<file path="src/rtl/cdc_event_scheduler.sv">
// Round-robin scheduler that shares one toggle-synchronizer CDC channel among
// N_REQ event sources, spacing pulses GAP_CYCLES apart and flagging lost events.
module cdc_event_scheduler #(
    parameter int N_REQ      = 4,
    parameter int GAP_CYCLES = 32,
    parameter int ID_W       = $clog2(N_REQ)
) (
    input  logic             clk_i,
    input  logic             rst_i,
    input  logic [N_REQ-1:0] req_i,
    input  logic             en_i,
    input  logic             clr_drop_i,
    output logic             pulse_o,
    output logic [ID_W-1:0]  id_o,
    output logic             busy_o,
    output logic [N_REQ-1:0] pending_o,
    output logic [N_REQ-1:0] drop_o
);

    localparam int CNT_W = $clog2(GAP_CYCLES + 1);

    typedef enum logic {
        IDLE,
        GAP
    } state_t;

    state_t             state_q, state_d;
    logic [CNT_W-1:0]   cnt_q, cnt_d;
    logic [ID_W-1:0]    rr_q, rr_d;
    logic [ID_W-1:0]    id_d;
    logic               pulse_d;
    logic [N_REQ-1:0]   pending_q, pending_d;
    logic [N_REQ-1:0]   drop_q, drop_d;
    logic [N_REQ-1:0]   grant_mask;
    logic [ID_W-1:0]    winner;
    logic               found;
    logic               can_grant;
    logic               grant;
    int                 idx_i;

    // Rotating priority search: first pending requester at or after rr_q.
    always_comb begin
        found  = 1'b0;
        winner = '0;
        idx_i  = 0;
        for (int i = 0; i < N_REQ; i++) begin
            idx_i = int'(rr_q) + i;
            if (idx_i >= N_REQ) idx_i = idx_i - N_REQ;
            if (!found && pending_q[ID_W'(idx_i)]) begin
                found  = 1'b1;
                winner = ID_W'(idx_i);
            end
        end
    end

    // The last busy cycle of a gap may grant again, keeping pulses exactly GAP_CYCLES apart.
    assign can_grant = (state_q == IDLE) || (cnt_q == CNT_W'(GAP_CYCLES));
    assign grant     = can_grant && en_i && found;

    // NOTE: every output of this block gets a default first so no latch is inferred.
    always_comb begin
        state_d    = state_q;
        cnt_d      = cnt_q;
        rr_d       = rr_q;
        id_d       = id_o;
        pulse_d    = 1'b0;
        grant_mask = '0;

        if (grant) begin
            state_d            = GAP;
            cnt_d              = CNT_W'(1);
            pulse_d            = 1'b1;
            id_d               = winner;
            grant_mask[winner] = 1'b1;
            rr_d               = (winner == ID_W'(N_REQ - 1)) ? '0 : winner + 1'b1;
        end else if (state_q == GAP) begin
            if (cnt_q == CNT_W'(GAP_CYCLES)) begin
                state_d = IDLE;
                cnt_d   = '0;
            end else begin
                cnt_d = cnt_q + 1'b1;
            end
        end

        // A request landing on the grant cycle is a fresh event, not an overflow.
        pending_d = (pending_q & ~grant_mask) | req_i;
        drop_d    = (clr_drop_i ? '0 : drop_q) | (req_i & pending_q & ~grant_mask);
    end

    // NOTE: sequential state uses non-blocking assignments so all flops update together.
    always_ff @(posedge clk_i) begin
        if (rst_i) begin
            state_q   <= IDLE;
            cnt_q     <= '0;
            rr_q      <= '0;
            id_o      <= '0;
            pulse_o   <= 1'b0;
            pending_q <= '0;
            drop_q    <= '0;
        end else begin
            state_q   <= state_d;
            cnt_q     <= cnt_d;
            rr_q      <= rr_d;
            id_o      <= id_d;
            pulse_o   <= pulse_d;
            pending_q <= pending_d;
            drop_q    <= drop_d;
        end
    end

    assign busy_o    = (state_q == GAP);
    assign pending_o = pending_q;
    assign drop_o    = drop_q;

endmodule

</file>
<file path="config.mk">
export PLATFORM = ihp-sg13g2
export DESIGN_NAME = cdc_event_scheduler
export DESIGN_NICKNAME = d
export VERILOG_FILES = /design/src/rtl/cdc_event_scheduler.sv
export SDC_FILE = /design/constraint.sdc
export NUM_CORES = 1
export LEC_CHECK = 0
export BUFFER_PORTS_ARGS = -buffer_cell sg13g2_buf_2
export CORE_AREA = 25 25 88 91
export DETAILED_ROUTE_END_ITERATION = 10
export DIE_AREA = 0 0 113 116
export PLACE_DENSITY = 0.71
export SYNTH_ARGS = -nofsm -noshare
export SYNTH_HDL_FRONTEND = slang
export SYNTH_SLANG_ARGS = --single-unit
</file>
<file path="constraint.sdc">
create_clock -name clk_i -period 2.7 [get_ports clk_i]
set_input_delay 0.675 -clock clk_i [delete_from_list [all_inputs] [get_ports clk_i]]
set_output_delay 0.675 -clock clk_i [all_outputs]
set_load 0.02 [all_outputs]
</file>
==> flow_results.xml, run 1 <==
<?xml version="1.0" encoding="UTF-8"?>
<metrics>
  <group name="yosys">
    <metric name="synth_top_area_share" unit="%">52.94</metric>
    <metric name="synth_flop_cell" unit="">sg13g2_dfrbpq_1</metric>
    <metric name="synth_cells" unit="">115</metric>
    <metric name="synth_area_leader" unit="">sg13g2_dfrbpq_1</metric>
    <metric name="synth_top_cells_by_area" unit="">sg13g2_dfrbpq_1, sg13g2_a21oi_1, sg13g2_nand2b_1</metric>
    <metric name="synthesized_area_per_cell" unit="µm²">16.09</metric>
    <metric name="ys_types" unit="">24</metric>
    <metric name="ys.warnings.count" unit="">1</metric>
    <metric name="synthesis.area" unit="µm²">1851</metric>
    <metric name="seq_area_frac_synth" unit="%">52.94</metric>
    <metric name="register_bit_count_reported_by_yosys" unit="">20</metric>
  </group>
  <group name="clock_network">
    <metric name="numClockSinks" unit="">20</metric>
    <metric name="cts_inserted_buffers" unit="">5</metric>
    <metric name="cts.root.buffer_cell" unit="">sg13g2_buf_2</metric>
    <metric name="path_clk_slew" unit="ns">0.06</metric>
    <metric name="cts-root-to-sink-buffers" unit="">2</metric>
    <metric name="clk_latency" unit="ns">0.19</metric>
    <metric name="number_of_resized_instances_in_the_post_cts_repair_step" unit="">0</metric>
    <metric name="tritoncts" unit="">built</metric>
    <metric name="post-cts-setup-buffers" unit="">0</metric>
    <metric name="htreeDepth" unit="">2</metric>
    <metric name="cts_hold_repair_buffers" unit="">0</metric>
  </group>
  <group name="finish">
    <metric name="drive_above_1_share" unit="%">16.46</metric>
    <metric name="seqCellArea" unit="µm²">979.8</metric>
    <metric name="num-nets-final" unit="">168</metric>
    <metric name="insertedDiodeCount" unit="">0</metric>
    <metric name="layout.filler_cells" unit="">237</metric>
    <metric name="synthToLayoutAreaGrowth" unit="%">18.82</metric>
    <metric name="footprint_of_the_multi_input_gates" unit="µm²">787.5</metric>
  </group>
  <group name="pwr">
    <metric name="post-layout-total-power" unit="mW">0.5998</metric>
    <metric name="leakagePower" unit="nW">120.1</metric>
    <metric name="vdd_ir_drop_max" unit="mV">6.537</metric>
    <metric name="power.density" unit="nW/µm²">272.8</metric>
  </group>
  <group name="status">
    <metric name="outcome" unit="">completed</metric>
  </group>
  <group name="worst_setup_path">
    <metric name="worstSetupStartpointType" unit="">input port</metric>
    <metric name="end_kind" unit="">register</metric>
    <metric name="cpPeakStageDelay" unit="ns">0.23</metric>
    <metric name="ff2ff_setup_slack" unit="ns">1.43</metric>
    <metric name="timing_worst_setup_path_type" unit="">input port to register</metric>
    <metric name="required" unit="ns">2.77</metric>
    <metric name="cell_type_of_the_slowest_stage_on_the_worst_timing_path" unit="">sg13g2_nand4_1</metric>
    <metric name="signal_arrival_time_at_the_worst_endpoint" unit="ns">1.35</metric>
    <metric name="cp_cell_sequence" unit="">buf_2 -&gt; nor2b_1 -&gt; nand4_1 -&gt; o21ai_1 -&gt; a21oi_1</metric>
    <metric name="critical_path_peak_fanout" unit="">4</metric>
  </group>
  <group name="sta">
    <metric name="relSlewSlack" unit="%">88.60</metric>
    <metric name="final_hold_viol_count" unit="">0</metric>
    <metric name="fin_hold_ws" unit="ns">0.3058</metric>
    <metric name="final.setup.tns" unit="ns">0</metric>
    <metric name="max_slew.worst_pin.slew" unit="ns">0.2858</metric>
    <metric name="drv_fanout" unit="">0</metric>
    <metric name="min_period_over_period" unit="%">47.30</metric>
    <metric name="slew_viol_final" unit="">0</metric>
    <metric name="setup_repair_after_global_routing_missed_its_margin" unit="">false</metric>
    <metric name="fin_skew" unit="ns">0.004225</metric>
    <metric name="report.final.setup_viol" unit="">0</metric>
    <metric name="period_minus_slack" unit="ns">1.277</metric>
    <metric name="maxClockFrequency" unit="MHz">783.1</metric>
  </group>
  <group name="hold_path">
    <metric name="holdCritPathClass" unit="">register to register</metric>
  </group>
  <group name="floorplan">
    <metric name="dieArea" unit="µm²">13110</metric>
    <metric name="io-pin-count" unit="">20</metric>
    <metric name="rows" unit="">17</metric>
    <metric name="chipWidth" unit="µm">113</metric>
    <metric name="core_area" unit="µm²">4010</metric>
    <metric name="initial_core_util" unit="%">46.15</metric>
    <metric name="die_y" unit="µm">116</metric>
    <metric name="well_tap_count" unit="">0</metric>
  </group>
  <group name="drt">
    <metric name="first_pass_iters" unit="">4</metric>
    <metric name="antenna_violating_nets_post_route" unit="">0</metric>
    <metric name="finalWirelength" unit="µm">3196</metric>
    <metric name="drt-vias-per-instance" unit="">5.241</metric>
    <metric name="avgRoutedWirePerCell" unit="µm">20.23</metric>
    <metric name="num_vias" unit="">828</metric>
    <metric name="dr.first_iter.drc_count" unit="">45</metric>
    <metric name="drc_errors" unit="">0</metric>
  </group>
  <group name="grt">
    <metric name="initial_antenna_violation_count" unit="">0</metric>
    <metric name="maximum_number_of_pins_on_one_net_before_global_route_repair" unit="">9</metric>
    <metric name="grt_pass1_vias" unit="">861</metric>
    <metric name="track_usage" unit="%">3.796</metric>
    <metric name="globalRouteOverflowTotal" unit="">0</metric>
    <metric name="grt_first_pass_wirelength" unit="µm">5392</metric>
  </group>
  <group name="placement">
    <metric name="buffer_ports.inserted" unit="">19</metric>
    <metric name="gp_routability_congestion" unit="">0.4880</metric>
    <metric name="detailedPlacementHpwl" unit="µm">2586</metric>
  </group>
  <group name="flow_run">
    <metric name="max_cap_viols" unit="">0</metric>
  </group>
</metrics>
-- state kept, by name, summed over array words and instances (netlist names) --
signal     count
pending_o      4
busy_o         1
pulse_o        1
drop_o         4
cnt_q          6
rr_q           2
id_o           2
-- logic make-up (layout without fill, tap and decap cells) --
logic type / after synthesis / count (layout) / share of synthesized area [%]
AO/OA/AOI/OAI: 29 / 29 / 15.88
XOR/XNOR: 5 / 5 / 3.922
buffers and inverters: 12 / 36 / 4.118
flip-flops: 20 / 20 / 52.94
other: 1 / 20 / 0.3922
AND/OR/NAND/NOR: 48 / 48 / 22.75
-- worst paths after layout --
kind / from / end / cells after the start
setup / recovery: en_i / drop_o[2] / 5
hold / removal: id_o[1] / id_o[1] / 2
hold reg to reg: id_o[1] / id_o[1] / 2
setup reg to reg: pending_o[1] / pending_o[3] / 5
-- cell usage after synthesis, types with 2 or more instances --
| cell type | count |
|---|---|
| sg13g2_inv_1 | 10 |
| sg13g2_xnor2_1 | 2 |
| sg13g2_a21oi_1 | 13 |
| sg13g2_nand4_1 | 3 |
| sg13g2_xor2_1 | 3 |
| sg13g2_o21ai_1 | 9 |
| sg13g2_and2_1 | 3 |
| sg13g2_a221oi_1 | 2 |
| sg13g2_nand2_1 | 10 |
| sg13g2_dfrbpq_1 | 20 |
| sg13g2_a21o_1 | 4 |
| sg13g2_nor2b_1 | 2 |
| sg13g2_nand3_1 | 3 |
| sg13g2_nand2b_1 | 11 |
| sg13g2_nor2_1 | 11 |
-- power breakdown --
part           internal, mW  total [mW]  switching, mW
clock                0.0369       0.100         0.0631
sequential            0.418       0.429         0.0111
combinational        0.0290      0.0703         0.0413
-- placed cells by master (no fill, tap or decap), types with 2 or more instances in the layout --
cell / instances
sg13g2_buf_2: 24
sg13g2_dfrbpq_1: 20
sg13g2_tiehi: 20
sg13g2_a21oi_1: 13
sg13g2_nand2b_1: 11
sg13g2_nor2_1: 11
sg13g2_inv_1: 10
sg13g2_nand2_1: 10
sg13g2_o21ai_1: 9
sg13g2_a21o_1: 4
sg13g2_nand4_1: 3
sg13g2_and2_1: 3
sg13g2_xor2_1: 3
sg13g2_nand3_1: 3
sg13g2_a221oi_1: 2
sg13g2_nor2b_1: 2
sg13g2_xnor2_1: 2
sg13g2_buf_1: 2
-- stage by stage --
| step | instance area, µm² | worst slack, ns | cells | utilization, % |
|---|---|---|---|---|
| finish | 2199 | 1.423 | 158 | 54.84 |
| global route | 2199 | 1.333 | 158 | 54.84 |
| CTS | 2199 | 1.409 | 158 | 54.84 |
| detailed placement | 2154 | 1.217 | 153 | 53.71 |
| global placement | 2154 | 1.228 | 153 | 53.71 |
| floorplan | 1989 | 1.415 | 134 | - |
-- layout make-up --
cell class / count / share of cell area (%)
Sequential cell: 20 / 44.55
Multi-Input combinational cell: 82 / 35.81
Timing Repair Buffer: 21 / 8.498
Tie cell: 20 / 6.601
Inverter: 10 / 2.475
Clock buffer: 5 / 2.063
-- worst max-delay path: cells and delay by family --
family	cells	cell delay (ns)
AO/OA/AOI/OAI	2	0.25
buffers and inverters	1	0.06
AND/OR/NAND/NOR	2	0.36
-- per-layer routing --
| metal | routed length, µm | up-vias | GRT usage (%) |
|---|---|---|---|
| Metal1 | - | 469 | - |
| Metal2 | 1811 | 345 | 9.810 |
| Metal3 | 1333 | 14 | 5.767 |
| Metal4 | 50 | 0 | 0 |
| Metal5 | 0 | - | 0 |
Note: power is estimated with default switching activity, not from simulation.
==> run 2, diff against run 1 <==
Clock period 2.7 ns to 1.3 ns, I/O delays scaled along.
==> flow_results.xml, run 2 (synthesized netlist as in run 1, its figures left out) <==
<?xml version="1.0" encoding="UTF-8"?>
<metrics>
  <group name="pwr">
    <metric name="switch_share" unit="%">19.24</metric>
    <metric name="power.density" unit="nW/µm²">563.6</metric>
    <metric name="power_report.internal_total" unit="mW">1.007</metric>
    <metric name="leakagePower" unit="nW">116.0</metric>
    <metric name="post-layout-total-power" unit="mW">1.248</metric>
    <metric name="p_seq_share" unit="%">71.5</metric>
    <metric name="vdd_ir_drop_max" unit="mV">7.118</metric>
    <metric name="net-switching-power" unit="mW">0.2401</metric>
    <metric name="p_comb_share" unit="%">12.0</metric>
    <metric name="power.share.clock" unit="%">16.6</metric>
  </group>
  <group name="floorplan">
    <metric name="initial_core_util" unit="%">46.15</metric>
    <metric name="io-pin-count" unit="">20</metric>
    <metric name="rows" unit="">17</metric>
    <metric name="core_area" unit="µm²">4010</metric>
    <metric name="dieArea" unit="µm²">13110</metric>
    <metric name="chipWidth" unit="µm">113</metric>
    <metric name="well_tap_count" unit="">0</metric>
    <metric name="die_y" unit="µm">116</metric>
  </group>
  <group name="placement">
    <metric name="detailed_place.area" unit="µm²">2161</metric>
    <metric name="gp_routability_congestion" unit="">0.5047</metric>
    <metric name="detailedPlacementHpwl" unit="µm">2688</metric>
    <metric name="buffer_ports.inserted" unit="">19</metric>
  </group>
  <group name="sta">
    <metric name="min_period_over_period" unit="%">92.28</metric>
    <metric name="drv_fanout" unit="">0</metric>
    <metric name="report.final.setup_viol" unit="">0</metric>
    <metric name="maxClockFrequency" unit="MHz">833.6</metric>
    <metric name="max_slew.worst_pin.slew" unit="ns">0.2455</metric>
    <metric name="relSlewSlack" unit="%">90.21</metric>
    <metric name="setup_repair_after_global_routing_missed_its_margin" unit="">false</metric>
    <metric name="final.setup.tns" unit="ns">0</metric>
    <metric name="slew_viol_final" unit="">0</metric>
    <metric name="fin_skew" unit="ns">0.008843</metric>
    <metric name="fin_hold_ws" unit="ns">0.2909</metric>
    <metric name="period_minus_slack" unit="ns">1.200</metric>
    <metric name="final_hold_viol_count" unit="">0</metric>
  </group>
  <group name="grt">
    <metric name="initial_antenna_violation_count" unit="">0</metric>
    <metric name="track_usage" unit="%">3.930</metric>
    <metric name="maximum_number_of_pins_on_one_net_before_global_route_repair" unit="">9</metric>
    <metric name="grt_first_pass_wirelength" unit="µm">5493</metric>
    <metric name="grt_pass1_vias" unit="">875</metric>
    <metric name="globalRouteOverflowTotal" unit="">0</metric>
  </group>
  <group name="drt">
    <metric name="drc_errors" unit="">0</metric>
    <metric name="routed_metal2_length" unit="µm">1909</metric>
    <metric name="avgRoutedWirePerCell" unit="µm">20.31</metric>
    <metric name="drt-vias-per-instance" unit="">5.313</metric>
    <metric name="finalWirelength" unit="µm">3250</metric>
    <metric name="dr.first_iter.drc_count" unit="">86</metric>
    <metric name="metal4WireLength" unit="µm">33</metric>
    <metric name="metal3_length" unit="µm">1307</metric>
    <metric name="num_vias" unit="">850</metric>
    <metric name="first_pass_iters" unit="">4</metric>
    <metric name="antenna_violating_nets_post_route" unit="">0</metric>
  </group>
  <group name="status">
    <metric name="outcome" unit="">completed</metric>
  </group>
  <group name="flow_run">
    <metric name="max_cap_viols" unit="">0</metric>
  </group>
  <group name="finish">
    <metric name="synthToLayoutAreaGrowth" unit="%">19.61</metric>
    <metric name="layout_commonest_cell" unit="">sg13g2_buf_2</metric>
    <metric name="largest_reg_flops" unit="">6</metric>
    <metric name="biggest_register" unit="">cnt_q</metric>
    <metric name="num-nets-final" unit="">170</metric>
    <metric name="final_cell_mix" unit="">sg13g2_buf_2, sg13g2_dfrbpq_1, sg13g2_tiehi, sg13g2_a21oi_1</metric>
    <metric name="layout.filler_cells" unit="">251</metric>
    <metric name="final_cell_area" unit="µm²">2214</metric>
    <metric name="drive_above_1_share" unit="%">16.25</metric>
    <metric name="insertedDiodeCount" unit="">0</metric>
  </group>
  <group name="clock_network">
    <metric name="cts_hold_repair_buffers" unit="">0</metric>
    <metric name="htreeDepth" unit="">2</metric>
    <metric name="cts.root.buffer_cell" unit="">sg13g2_buf_2</metric>
    <metric name="numClockSinks" unit="">20</metric>
    <metric name="cts_inserted_buffers" unit="">5</metric>
    <metric name="tritoncts" unit="">built</metric>
    <metric name="clk_latency" unit="ns">0.20</metric>
    <metric name="path_clk_slew" unit="ns">0.07</metric>
    <metric name="cts-root-to-sink-buffers" unit="">2</metric>
  </group>
  <group name="worst_setup_path">
    <metric name="worstSetupStartpointType" unit="">register</metric>
    <metric name="timing_worst_setup_path_type" unit="">register to register</metric>
    <metric name="end_kind" unit="">register</metric>
    <metric name="signal_arrival_time_at_the_worst_endpoint" unit="ns">1.27</metric>
    <metric name="required" unit="ns">1.38</metric>
    <metric name="critical_path_peak_fanout" unit="">5</metric>
  </group>
  <group name="hold_path">
    <metric name="holdCritPathClass" unit="">input port to register</metric>
  </group>
</metrics>
run 2: cell count changes in the layout (fill, tap and decap cells not counted):
cell and change:
sg13g2_buf_1 +2
run 2: through the flow:
stage / setup WS [ns] / util, % / instances
floorplan: 0.2026 / - / 134
global placement: 0.1236 / 53.89 / 154
detailed placement: 0.1040 / 53.89 / 154
CTS: 0.07357 / 55.02 / 159
global route: 0.002041 / 55.20 / 160
finish: 0.1004 / 55.20 / 160
run 2: final timing paths:
path / from / to / slack (ns) / cells past startpoint
max: cnt_q[3] / drop_o[0] / 0.10 / 6
min: req_i[0] / pending_o[0] / 0.29 / 3
max reg2reg: cnt_q[3] / drop_o[0] / 0.10 / 6
min reg2reg: id_o[1] / id_o[1] / 0.30 / 2
run 2: per-layer routing:
metal | vias up | GRT usage, % | part of all wire [%]
Metal1 | 471 | - | -
Metal4 | 0 | 0 | 1.0
Metal3 | 6 | 5.935 | 40
Metal2 | 373 | 10.20 | 59
Metal5 | - | 0 | 0
run 2: timing repair:
item,4_1_cts,5_1_grt
endpoints found under the setup margin,0,4
gates resized for setup,0,0
setup buffers,0,1
run 2: area by class of cell:
class	count	area, µm²	area share [%]
Sequential cell	20	979.8	44.26
Tie cell	20	145.2	6.557
Clock buffer	5	45.36	2.049
Timing Repair Buffer	23	201.4	9.098
Inverter	10	54.43	2.459
Multi-Input combinational cell	82	787.5	35.57
run 2: critical path, stage by stage (launching register included):
cell,delay (ns)
sg13g2_dfrbpq_1,0.24
sg13g2_nor4_2,0.18
sg13g2_a21o_2,0.18
sg13g2_nand4_1,0.13
sg13g2_buf_1,0.13
sg13g2_o21ai_1,0.14
sg13g2_a21oi_1,0.09
run 2: power groups by stage:
stage	Clock, mW	Combinational, mW	Sequential, mW
floorplan	0	0.0894	0.913
global placement	0	0.147	0.905
CTS	0.219	0.149	0.891
finish	0.207	0.149	0.892
global route	0.244	0.170	0.893
detailed placement	0	0.149	0.906
==> run 3, diff against run 2 <==
Settings changed: BUFFER_PORTS_ARGS -buffer_cell sg13g2_buf_2 to -buffer_cell sg13g2_buf_1, PLACE_DENSITY 0.71 to 0.82.
==> flow_results.xml, run 3 (synthesized netlist as in run 1, its figures left out) <==
<?xml version="1.0" encoding="UTF-8"?>
<metrics>
  <group name="status">
    <metric name="outcome" unit="">completed</metric>
  </group>
  <group name="floorplan">
    <metric name="initial_core_util" unit="%">46.15</metric>
    <metric name="io-pin-count" unit="">20</metric>
    <metric name="core_area" unit="µm²">4010</metric>
    <metric name="chipWidth" unit="µm">113</metric>
    <metric name="dieArea" unit="µm²">13110</metric>
    <metric name="rows" unit="">17</metric>
    <metric name="die_y" unit="µm">116</metric>
    <metric name="well_tap_count" unit="">0</metric>
  </group>
  <group name="finish">
    <metric name="num-nets-final" unit="">169</metric>
    <metric name="final_cell_mix" unit="">sg13g2_buf_1, sg13g2_dfrbpq_1, sg13g2_tiehi, sg13g2_a21oi_1</metric>
    <metric name="final_cell_area" unit="µm²">2174</metric>
    <metric name="drive_above_1_share" unit="%">5.031</metric>
    <metric name="largest_reg_flops" unit="">6</metric>
    <metric name="insertedDiodeCount" unit="">0</metric>
    <metric name="synthToLayoutAreaGrowth" unit="%">17.45</metric>
    <metric name="layout_commonest_cell" unit="">sg13g2_buf_1</metric>
    <metric name="biggest_register" unit="">cnt_q</metric>
    <metric name="finalNonFillerCells" unit="">159</metric>
  </group>
  <group name="sta">
    <metric name="fin_skew" unit="ns">0.005411</metric>
    <metric name="final.setup.tns" unit="ns">0</metric>
    <metric name="period_minus_slack" unit="ns">1.176</metric>
    <metric name="max_slew.worst_pin.slew" unit="ns">0.2499</metric>
    <metric name="final_hold_viol_count" unit="">0</metric>
    <metric name="finalWorstSetupSlack" unit="ns">0.1239</metric>
    <metric name="min_period_over_period" unit="%">90.47</metric>
    <metric name="report.final.setup_viol" unit="">0</metric>
    <metric name="fin_hold_ws" unit="ns">0.2896</metric>
    <metric name="setup_repair_after_global_routing_missed_its_margin" unit="">false</metric>
    <metric name="slew_viol_final" unit="">0</metric>
    <metric name="drv_fanout" unit="">0</metric>
    <metric name="maxClockFrequency" unit="MHz">850.3</metric>
    <metric name="relSlewSlack" unit="%">90.03</metric>
  </group>
  <group name="clock_network">
    <metric name="tritoncts" unit="">built</metric>
    <metric name="numClockSinks" unit="">20</metric>
    <metric name="cts-root-to-sink-buffers" unit="">2</metric>
    <metric name="clk_latency" unit="ns">0.19</metric>
    <metric name="path_clk_slew" unit="ns">0.05</metric>
    <metric name="cts.root.buffer_cell" unit="">sg13g2_buf_2</metric>
    <metric name="htreeDepth" unit="">2</metric>
    <metric name="cts_inserted_buffers" unit="">5</metric>
    <metric name="cts_hold_repair_buffers" unit="">0</metric>
  </group>
  <group name="drt">
    <metric name="num_vias" unit="">836</metric>
    <metric name="drt-vias-per-instance" unit="">5.258</metric>
    <metric name="avgRoutedWirePerCell" unit="µm">19.92</metric>
    <metric name="finalWirelength" unit="µm">3167</metric>
    <metric name="dr.first_iter.drc_count" unit="">88</metric>
    <metric name="antenna_violating_nets_post_route" unit="">0</metric>
    <metric name="drc_errors" unit="">0</metric>
    <metric name="first_pass_iters" unit="">4</metric>
  </group>
  <group name="placement">
    <metric name="dpl_worst_slack" unit="ns">0.08085</metric>
    <metric name="gp_routability_congestion" unit="">0.4774</metric>
    <metric name="detailed_place.area" unit="µm²">2119</metric>
    <metric name="buffer_ports.inserted" unit="">19</metric>
    <metric name="detailedPlacementHpwl" unit="µm">2518</metric>
    <metric name="number_of_placed_instances_with_taps_included" unit="">153</metric>
  </group>
  <group name="pwr">
    <metric name="vdd_ir_drop_max" unit="mV">6.061</metric>
    <metric name="power.density" unit="nW/µm²">567.1</metric>
    <metric name="leakagePower" unit="nW">118.8</metric>
  </group>
  <group name="worst_setup_path">
    <metric name="signal_arrival_time_at_the_worst_endpoint" unit="ns">1.25</metric>
    <metric name="critical_path_peak_fanout" unit="">5</metric>
    <metric name="reg2reg_from" unit="">cnt_q[1]</metric>
    <metric name="required" unit="ns">1.37</metric>
    <metric name="end_kind" unit="">register</metric>
    <metric name="worst-r2r-cell-count" unit="">5</metric>
    <metric name="worst_flop_to_flop_path_endpoint" unit="">drop_o[2]</metric>
    <metric name="worstSetupStartpointType" unit="">register</metric>
    <metric name="timing_worst_setup_path_type" unit="">register to register</metric>
    <metric name="ff2ff_setup_slack" unit="ns">0.12</metric>
  </group>
  <group name="flow_run">
    <metric name="max_cap_viols" unit="">0</metric>
  </group>
  <group name="grt">
    <metric name="globalRouteOverflowTotal" unit="">0</metric>
    <metric name="initial_antenna_violation_count" unit="">0</metric>
    <metric name="grt_pass1_vias" unit="">851</metric>
    <metric name="maximum_number_of_pins_on_one_net_before_global_route_repair" unit="">9</metric>
    <metric name="track_usage" unit="%">3.726</metric>
    <metric name="grt_first_pass_wirelength" unit="µm">5241</metric>
  </group>
  <group name="hold_path">
    <metric name="hold_depth" unit="">2</metric>
    <metric name="holdCritPathClass" unit="">register to register</metric>
    <metric name="worst_hold_path.endpoint" unit="">drop_o[1]</metric>
    <metric name="hp-start" unit="">drop_o[1]</metric>
  </group>
</metrics>
## run 3: cell count changes in the layout (fill, tap and decap cells not counted), sizes merged
cell / before / now
buf: 28 / 27
## run 3: critical path, stage by stage (launching register included)
cell	delay, ns
sg13g2_dfrbpq_1	0.23
sg13g2_nor4_2	0.20
sg13g2_a21o_2	0.18
sg13g2_nand4_1	0.22
sg13g2_o21ai_1	0.15
sg13g2_a21oi_1	0.08
## run 3: per-layer routing
layer / vias up / share of wire (%) / routed length (µm) / global-route usage [%]
Metal2: 354 / 58 / 1833 / 9.599
Metal5: - / 0 / 0 / 0
Metal1: 470 / - / - / -
Metal4: 0 / 2.0 / 63 / 0
Metal3: 12 / 40 / 1270 / 5.683
## run 3: worst max path at each step
stage,endpoint,from
floorplan,pending_o[1],pending_o[1]
global placement,pending_o[1],pending_o[1]
detailed placement,pending_o[1],cnt_q[1]
CTS,pending_o[1],cnt_q[3]
global route,pending_o[2],cnt_q[3]
finish,drop_o[2],cnt_q[1]
## run 3: power by group
group	internal (mW)	total [mW]	switching [mW]
combinational	0.0545	0.142	0.0879
clock	0.0764	0.199	0.122
sequential	0.870	0.892	0.0218
total	1.00	1.23	0.232
## run 3: repair_timing
action / CTS / global route
endpoints found under the setup margin: 0 / 4
resized for setup: 0 / 0
setup buffers: 0 / 1
## run 3: layout make-up
cell class,count,area [µm²]
sequential,20,979.8
clock buffer,5,45.36
multi-input combinational,82,787.5
tie,20,145.2
fill,249,1836
timing repair buffer,22,161.5
inverter,10,54.43
## run 3: through the flow
stage	total power [mW]	utilization [%]
after detailed placement	1.045	52.85
after floorplan	1.003	-
after CTS	1.239	53.98
after global routing	1.291	54.21
after global placement	1.040	52.85
final	1.233	54.21
